File: src/rtl/argmax_ctrl.sv
// rtl/argmax_ctrl.sv - sequencer between the fp16 dot-product engine and the running-max comparator
module argmax_ctrl #(
  parameter int NUM_C = 10,
  parameter int LBL_W = $clog2(NUM_C)
) (
  input  logic             clk,
  input  logic             rst,
  input  logic             s_valid,
  output logic             s_ready,
  input  logic [15:0]      s_score,
  input  logic             s_last,
  output logic             max_clear,
  output logic             max_en,
  output logic [15:0]      max_a,
  output logic [LBL_W-1:0] max_label,
  input  logic [LBL_W-1:0] max_label_o,
  input  logic [15:0]      max_value,
  output logic             m_valid,
  input  logic             m_ready,
  output logic [LBL_W-1:0] m_label,
  output logic [15:0]      m_score,
  output logic             m_err
);

  typedef enum logic [2:0] {
    IDLE,
    CLEAR,
    ACCUM,
    DRAIN,
    CAPTURE,
    DONE
  } state_t;

  localparam logic [LBL_W-1:0] CNT_TOP = LBL_W'(NUM_C - 1);

  state_t           state, state_nx;
  logic [LBL_W-1:0] cnt, cnt_nx;
  logic             err, err_nx;

  // The comparator sees every score; only max_en decides whether it counts.
  assign max_a     = s_score;
  assign max_label = cnt;

  // State, class counter and error flag registers.
  always_ff @(posedge clk) begin
    if (rst) begin
      state <= IDLE;
      cnt   <= '0;
      err   <= 1'b0;
    end else begin
      state <= state_nx;
      cnt   <= cnt_nx;
      err   <= err_nx;
    end
  end

  // Next-state and handshake decode; a beat at the top class always closes the inference.
  always_comb begin
    state_nx  = state;
    cnt_nx    = cnt;
    err_nx    = err;
    s_ready   = 1'b0;
    max_clear = 1'b0;
    max_en    = 1'b0;
    m_valid   = 1'b0;
    case (state)
      IDLE: begin
        if (s_valid) state_nx = CLEAR;
      end
      CLEAR: begin
        max_clear = 1'b1;
        cnt_nx    = '0;
        err_nx    = 1'b0;
        state_nx  = ACCUM;
      end
      ACCUM: begin
        s_ready = 1'b1;
        max_en  = s_valid;
        if (s_valid) begin
          // s_last must coincide exactly with the top class; any mismatch is a count error.
          err_nx = err | (s_last ^ (cnt == CNT_TOP));
          if ((cnt == CNT_TOP) || s_last) state_nx = DRAIN;
          else                            cnt_nx   = cnt + LBL_W'(1);
        end
      end
      DRAIN: begin
        state_nx = CAPTURE;
      end
      CAPTURE: begin
        state_nx = DONE;
      end
      DONE: begin
        m_valid = 1'b1;
        if (m_ready) state_nx = IDLE;
      end
      default: begin
        state_nx = IDLE;
      end
    endcase
  end

  // Result registers load only in CAPTURE and otherwise hold their last value.
  always_ff @(posedge clk) begin
    if (rst) begin
      m_label <= '0;
      m_score <= 16'h0000;
      m_err   <= 1'b0;
    end else if (state == CAPTURE) begin
      m_label <= max_label_o;
      m_score <= max_value;
      m_err   <= err;
    end
  end

endmodule

File: config.mk
export PLATFORM = ihp-sg13g2
export DESIGN_NAME = argmax_ctrl
export DESIGN_NICKNAME = d
export VERILOG_FILES = /design/src/rtl/argmax_ctrl.sv
export SDC_FILE = /design/constraint.sdc
export NUM_CORES = 1
export LEC_CHECK = 0
export ABC_AREA = 1
export BUFFER_PORTS_ARGS = -buffer_cell sg13g2_buf_2
export CAP_MARGIN = 20
export CORE_MARGIN = 18
export CORE_UTILIZATION = 51
export DETAILED_ROUTE_END_ITERATION = 12
export GPL_TIMING_DRIVEN = 0
export PLACE_DENSITY = 0.89
export SLEW_MARGIN = 0
export SYNTH_ARGS = -nofsm -noshare
export SYNTH_HDL_FRONTEND = slang
export SYNTH_SLANG_ARGS = --single-unit
export TNS_END_PERCENT = 20
File: constraint.sdc
create_clock -name clk -period 2.8 [get_ports clk]
set_clock_uncertainty 0.15 [all_clocks]
set_input_delay 0.14 -clock clk [delete_from_list [all_inputs] [get_ports clk]]
set_output_delay 0.14 -clock clk [all_outputs]
set_load 0.02 [all_outputs]
==> results of run 1 <==
## flip-flops by register name (all words and copies together) (netlist names)
name,count
err,1
m_score,16
state,3
max_label,4
m_err,1
m_label,4
## power groups by stage
stage / Clock, W / Combinational, W / Sequential (W)
floorplan: 0 / 0.0000794 / 0.000618
global placement: 0 / 0.000138 / 0.000609
detailed placement: 0 / 0.000142 / 0.000610
CTS: 0.000225 / 0.000160 / 0.000604
global route: 0.000243 / 0.000177 / 0.000606
finish: 0.000218 / 0.000161 / 0.000604
## layer usage
metal	wire (um)	up-vias
Metal5	0	-
Metal4	73	0
Metal3	2399	18
Metal2	4218	637
Metal1	-	845
## cell usage in the layout, fill, tap and decap left out, types with 2 or more instances in the layout
cell                  Yosys  final
sg13g2_o21ai_1           22     22
sg13g2_inv_2              2      2
sg13g2_nand2_2            2      2
sg13g2_tiehi              1     29
sg13g2_nor2b_1            2      2
sg13g2_a21oi_2           18     18
sg13g2_nor2_1             9      9
sg13g2_nand3_1           11     11
sg13g2_dfrbpq_1          29     29
sg13g2_nand2_1           21     21
sg13g2_nor3_2             2      2
sg13g2_inv_1             30     33
sg13g2_dlygate4sd3_1      0     21
sg13g2_buf_4              2     11
sg13g2_buf_1             17     23
sg13g2_buf_8              4      4
sg13g2_buf_2              0     69
sg13g2_a21oi_1           10     10
## synth_stat cells
master / number / area share [%]
sg13g2_a21o_1: 1 / 0.45
sg13g2_a21oi_1: 10 / 3.2
sg13g2_a21oi_2: 18 / 9.2
sg13g2_buf_1: 17 / 4.3
sg13g2_buf_4: 2 / 1.0
sg13g2_buf_8: 4 / 3.3
sg13g2_dfrbpq_1: 29 / 50
sg13g2_inv_1: 30 / 5.7
sg13g2_inv_2: 2 / 0.51
sg13g2_inv_4: 1 / 0.38
sg13g2_nand2_1: 21 / 5.4
sg13g2_nand2_2: 2 / 0.76
sg13g2_nand2b_1: 1 / 0.32
sg13g2_nand3_1: 11 / 3.5
sg13g2_nor2_1: 9 / 2.3
sg13g2_nor2_2: 1 / 0.38
sg13g2_nor2b_1: 2 / 0.64
sg13g2_nor3_1: 1 / 0.32
sg13g2_nor3_2: 2 / 1.1
sg13g2_o21ai_1: 22 / 7.0
sg13g2_tiehi: 1 / 0.25
## cells by family after synthesis
group           after synthesis  synth area share [%]
compound gates               51                 19.82
buf+inv                      56                 15.30
flops                        29                 49.90
other cells                   1                0.2549
simple gates                 50                 14.72
## worst reg2reg max path: cells and delay by family, from the launching register on
kind            cells  stage delay, ps
compound gates      2             210
buf+inv             3             410
flops               1             230
simple gates        1             300
## per-stage QoR
| step | std cells | power [W] |
|---|---|---|
| after floorplan | 215 | 0.0006974 |
| after global placement | 284 | 0.0007464 |
| after detailed placement | 290 | 0.0007516 |
| after CTS | 323 | 0.0009885 |
| after global routing | 323 | 0.001026 |
| final | 323 | 0.0009828 |
## worst min path at each step
stage | startpoint | to | slack, ps | depth (start not counted)
after floorplan | rst | max_label[1] | 40 | 1
after global placement | err | m_err | 120 | 2
after detailed placement | err | m_err | 130 | 2
after CTS | m_ready | state[2] | 10 | 3
after global routing | m_ready | state[2] | 10 | 3
final | m_ready | state[2] | 20 | 3
## area by class of cell
cell class / count / area (sq um) / area share, %
multi-input combinational: 101 / 983.4 / 23.36
inverter: 33 / 188.7 / 4.483
buffer: 23 / 246.8 / 5.862
sequential: 29 / 1421 / 33.75
clock inverter: 3 / 16.33 / 0.3879
tie: 29 / 210.5 / 5.000
timing repair buffer: 96 / 1012 / 24.05
clock buffer: 9 / 130.6 / 3.103
==> flow_summary.json, run 1 <==
{
  "core-area_sq_um": 5343,
  "tap_cells": 0,
  "startpoint_type": "flop",
  "postCtsSetupRepairBufs": 0,
  "cpMaxStageDelayCell": "sg13g2_nor3_2",
  "port_buffers": 69,
  "cts.htree.levels": 3,
  "worstSkewPairLatency_ps": 220,
  "utilization_pct": 78.78,
  "layout.filler_cells": 234,
  "start_util_pct": 53.28,
  "crit_path_capture_type": "flop",
  "path_class": "flop to flop",
  "synth-seq-area-share_pct": 49.90,
  "tightest_hold_check_type": "input pin to flop",
  "critical_path.cell_chain": "inv_4 -> nor3_2 -> buf_8 -> buf_1 -> o21ai_1 -> a21oi_2",
  "synth.yosys.warnings": 1,
  "detailed_place.area_sq_um": 3720,
  "post-route-worst-setup-slack_ps": 1390,
  "setup_violations": 0,
  "cts_tree": "done",
  "cp_top_family": "buffers and inverters",
  "power_frac_clock_pct": 22.2,
  "critical_path_depth": 6,
  "postCtsResizedCells": 0,
  "floorplan.die.height_um": 110.7,
  "cell_internal_pwr_w": 0.0007858,
  "timing.critical_path.slowest_cell_delay_ps": 300,
  "netSwitchingPower_w": 0.0001969,
  "track_usage_pct": 7.950,
  "drt_wl_total_um": 6692,
  "final_net_count": 363,
  "fanout_violations": 0,
  "total_cts_buffers": 9,
  "rows": 19,
  "worst_setup_path_endpoint": "m_label[0]",
  "worst_ep_required_time_ps": 2740,
  "finalCritPeriodShare_pct": 50.36,
  "dr.first_iter.drc_count": 65,
  "worst-endpoint-arrival_ps": 1350,
  "tightest_slew_ps": 369.3,
  "final.setup.tns_ps": 0,
  "regToRegSetupSlack_ps": 1390,
  "clock_tree.root_cell": "sg13g2_buf_4",
  "grt_use_metal4_pct": 0,
  "dp.final_hpwl_um": 5306,
  "detailedPlace.worstSlack_ps": 1411,
  "floorplan.die.width_um": 110.7,
  "globalRoute.totalOverflow": 0,
  "grt_pass1_vias": 1527,
  "syn-cell-area_sq_um": 2847,
  "layout-area-overhead-vs-synth_pct": 47.86,
  "grt_max_degree": 9,
  "cts_hold_repair.buffers": 21,
  "diodes": 0,
  "worstRegToRegCells": 6,
  "rr_startpoint": "state[2]",
  "syn-instance-count": 187,
  "max_clock_freq_ghz": 0.7091,
  "globalRoute.busiestLayer": "Metal2",
  "fin_hold_ws_ps": 19.37,
  "cts_sinks": 29,
  "gpl_congestion": 0.5168,
  "die_area_sq_um": 12260,
  "total_leakage_power_nw": 104.0,
  "power.density_cell_area_nw_per_um2": 233.5,
  "pwr-share-seq_pct": 61.5,
  "antenna_violations_before_repair": 0,
  "vdd_drop_max_v": 0.002098,
  "cp.buffers_inverters": 3,
  "pwr-share-comb_pct": 16.4,
  "vias_per_cell": 4.644,
  "avgSynthCellArea_sq_um": 15.22,
  "crit-reg2reg-capture": "m_label[0]",
  "report.final.hold_viol_count": 0,
  "floorplan.io_pins": 86,
  "ys_types": 21,
  "status": "finished clean",
  "worst_setup_path_startpoint": "state[2]",
  "count_of_tritonroute_iterations_in_the_first_routing_pass": 4,
  "post-route-min-period_ps": 1410,
  "ant_nets": 0,
  "route.detailed.drc": 0,
  "max_cap_viol_count": 0,
  "crit_fanout": 8,
  "synth_seq_cells": 29,
  "max-clock-path-buffers": 2,
  "clock_pin_slew_on_the_worst_setup_and_hold_paths_ps": 40,
  "via_count": 1500,
  "metal3_use_gr_pct": 10.24,
  "maxSlewHeadroom_pct": 85.27,
  "drive_above_1_share_pct": 34.06,
  "use_metal2_pct": 23.33,
  "wl_per_cell_um": 20.72,
  "finalInstanceArea_sq_um": 4209,
  "grt_first_pass_wirelength_um": 10410,
  "power.share.switching_pct": 20.03,
  "slew_viol_final": 0,
  "rsz0062_at_grt": "false"
}
Power figures use the tool's default switching activity.
==> run 2, diff against run 1 <==
--- a/config.mk
+++ b/config.mk
@@ -9,10 +9,10 @@
 export BUFFER_PORTS_ARGS = -buffer_cell sg13g2_buf_2
 export CAP_MARGIN = 20
 export CORE_MARGIN = 18
-export CORE_UTILIZATION = 51
+export CORE_UTILIZATION = 47
 export DETAILED_ROUTE_END_ITERATION = 12
 export GPL_TIMING_DRIVEN = 0
-export PLACE_DENSITY = 0.89
+export PLACE_DENSITY = 0.83
 export SLEW_MARGIN = 0
 export SYNTH_ARGS = -nofsm -noshare
 export SYNTH_HDL_FRONTEND = slang
==> constraint.sdc (replaced) <==
create_clock -name clk -period 1.3 [get_ports clk]
set_clock_uncertainty 0.15 [all_clocks]
set_input_delay 0.065 -clock clk [delete_from_list [all_inputs] [get_ports clk]]
set_output_delay 0.065 -clock clk [all_outputs]
set_load 0.02 [all_outputs]
==> run 2 against run 1 <==
  * Global-route usage decreased by 0.46 points
  * Register-to-register slack lost 1300 ps
  * Combinational power is 120% higher
  * Largest cell class unchanged
  * Die area is 5.7% higher
  * Sequential power up 120%
  * Design area is 1.6% higher
  * First-iteration DRC count unchanged
  * Critical path depth unchanged
  * Total power up 120%
  * Clock power increased by 120%
  * Cell count grew 1.2%
==> flow_summary.json, run 2 (synthesis gave the netlist of run 1 again) <==
{
  "antenna_violations_before_repair": 0,
  "count_of_tritonroute_iterations_in_the_first_routing_pass": 4,
  "max_clock_freq_ghz": 0.8225,
  "crit-reg2reg-capture": "m_score[14]",
  "layout-area-overhead-vs-synth_pct": 50.16,
  "largest_register": "m_score",
  "track_usage_pct": 7.487,
  "routed.top_layer": "Metal4",
  "maxSlewHeadroom_pct": 89.32,
  "final.setup.tns_ps": 0,
  "route.detailed.drc": 0,
  "cp_top_family": "buffers and inverters",
  "post-route-min-period_ps": 1216,
  "largest_register_ffs": 16,
  "hold_depth": 5,
  "tap_cells": 0,
  "post-layout-total-power_w": 0.002127,
  "cts.htree.levels": 3,
  "crit_path_capture_type": "flop",
  "regToRegSetupSlack_ps": 80,
  "grt_max_degree": 9,
  "report.final.hold_viol_count": 0,
  "path_class": "flop to flop",
  "clock_pin_slew_on_the_worst_setup_and_hold_paths_ps": 40,
  "post-route-worst-setup-slack_ps": 84.22,
  "drive_above_1_share_pct": 34.25,
  "dp.final_hpwl_um": 4994,
  "rr_startpoint": "state[2]",
  "globalRoute.totalOverflow": 0,
  "worst_ep_required_time_ps": 1240,
  "layout_commonest_cell": "sg13g2_buf_2",
  "slew_viol_final": 0,
  "detailed_place.area_sq_um": 3720,
  "wl_metal4_um": 66,
  "timing.critical_path.slowest_cell_delay_ps": 230,
  "placedCellCount": 290,
  "crit_fanout": 8,
  "grt_pass1_vias": 1588,
  "floorplan.io_pins": 86,
  "rows": 20,
  "die_area_sq_um": 12960,
  "finalInstanceArea_sq_um": 4275,
  "most-common-layout-cells": "sg13g2_buf_2 (70), sg13g2_inv_1 (33), sg13g2_dfrbpq_1 (29), sg13g2_tiehi (29)",
  "dr.first_iter.drc_count": 65,
  "max-clock-path-buffers": 2,
  "total_leakage_power_nw": 129.9,
  "vdd_drop_max_v": 0.002684,
  "floorplan.die.height_um": 113.8,
  "startpoint_type": "flop",
  "power.density_cell_area_nw_per_um2": 497.7,
  "worst-endpoint-arrival_ps": 1150,
  "core-area_sq_um": 5842,
  "drt-metal2-wl_um": 3833,
  "cts_sinks": 29,
  "status": "finished clean",
  "min-delay-start": "s_valid",
  "max_cap_viol_count": 0,
  "start_util_pct": 48.73,
  "critical_path.cell_chain": "inv_4 -> nor3_2 -> buf_8 -> buf_8 -> buf_1 -> a21oi_2",
  "detailedPlace.worstSlack_ps": -76.39,
  "cpMaxStageDelayCell": "sg13g2_dfrbpq_1",
  "wl_per_cell_um": 20.06,
  "cp_common_cell": "sg13g2_buf_8",
  "tightest_slew_ps": 267.7,
  "cts_tree": "done",
  "clock_tree.root_cell": "sg13g2_buf_4",
  "metal3_wl_um": 2658,
  "fin_cells": 327,
  "vias_per_cell": 4.596,
  "gpl_congestion": 0.5072,
  "whs_endpoint": "max_label[1]",
  "final_net_count": 367,
  "drt_wl_total_um": 6558,
  "diodes": 0,
  "worstSkewPairLatency_ps": 220,
  "floorplan.die.width_um": 113.8,
  "total_cts_buffers": 9,
  "fanout_violations": 0,
  "rsz0062_at_grt": "false",
  "port_buffers": 69,
  "cp.buffers_inverters": 4,
  "ant_nets": 0,
  "critical_path_depth": 6,
  "setup_violations": 0,
  "finalCritPeriodShare_pct": 93.52,
  "worstRegToRegCells": 6,
  "tightest_hold_check_type": "input pin to flop",
  "grt_first_pass_wirelength_um": 10200,
  "via_count": 1503
}
==> run 2: final cells by class <==
| type | instances | area (sq um) |
|---|---|---|
| plain buffers | 23 | 246.8 |
| clock buffers | 9 | 130.6 |
| clock inverters | 3 | 16.33 |
| fillers | 281 | 1568 |
| inverters | 33 | 188.7 |
| multi-input cells | 101 | 983.4 |
| flip-flops and latches | 29 | 1421 |
| tie cells | 29 | 210.5 |
| repair buffers | 100 | 1078 |
==> run 2: how the worst max path moves through the flow <==
stage,end,startpoint,slack [ps]
after floorplan,state[0],state[0],120
after global placement,m_label[1],state[2],150
after detailed placement,m_score[14],state[2],-80
after CTS,m_score[14],state[2],80
after global routing,m_score[14],state[2],10
final,m_score[14],state[2],80
==> run 2: per-stage QoR <==
step / util [%] / hold slack, ps
2_1_floorplan: - / -32.28
3_3_place_gp: 62.92 / 79.71
3_5_place_dp: 63.66 / 81.86
4_1_cts: 73.14 / 16.24
5_1_grt: 73.17 / 52.45
6_report: 73.17 / 26.43
==> run 2: power by group <==
group | internal [W] | switching, W
registers | 0.00128 | 0.0000243
clock network | 0.000259 | 0.000213
logic | 0.000164 | 0.000191
==> run 2: worst register-to-register path, stage delays in order, from the launching register on <==
cell             delay [ps]
sg13g2_dfrbpq_1         230
sg13g2_inv_4             60
sg13g2_nor3_2           120
sg13g2_buf_8            120
sg13g2_buf_8             80
sg13g2_buf_1            230
sg13g2_a21oi_2          110
==> run 2: layer usage <==
layer   up-vias  GRT usage (%)
Metal1      851              -
Metal2      642          20.33
Metal3       10          10.79
Metal4        0              0
Metal5        -              0
==> run 2: repair_timing <==
| item | in CTS | in global routing |
|---|---|---|
| endpoints found under the hold margin | 26 | 0 |
| pin swaps | 1 | 0 |
| endpoints found under the setup margin | 18 | 4 |
| resized for setup | 0 | 1 |
| setup buffers | 2 | 0 |
| hold buffers | 23 | 0 |
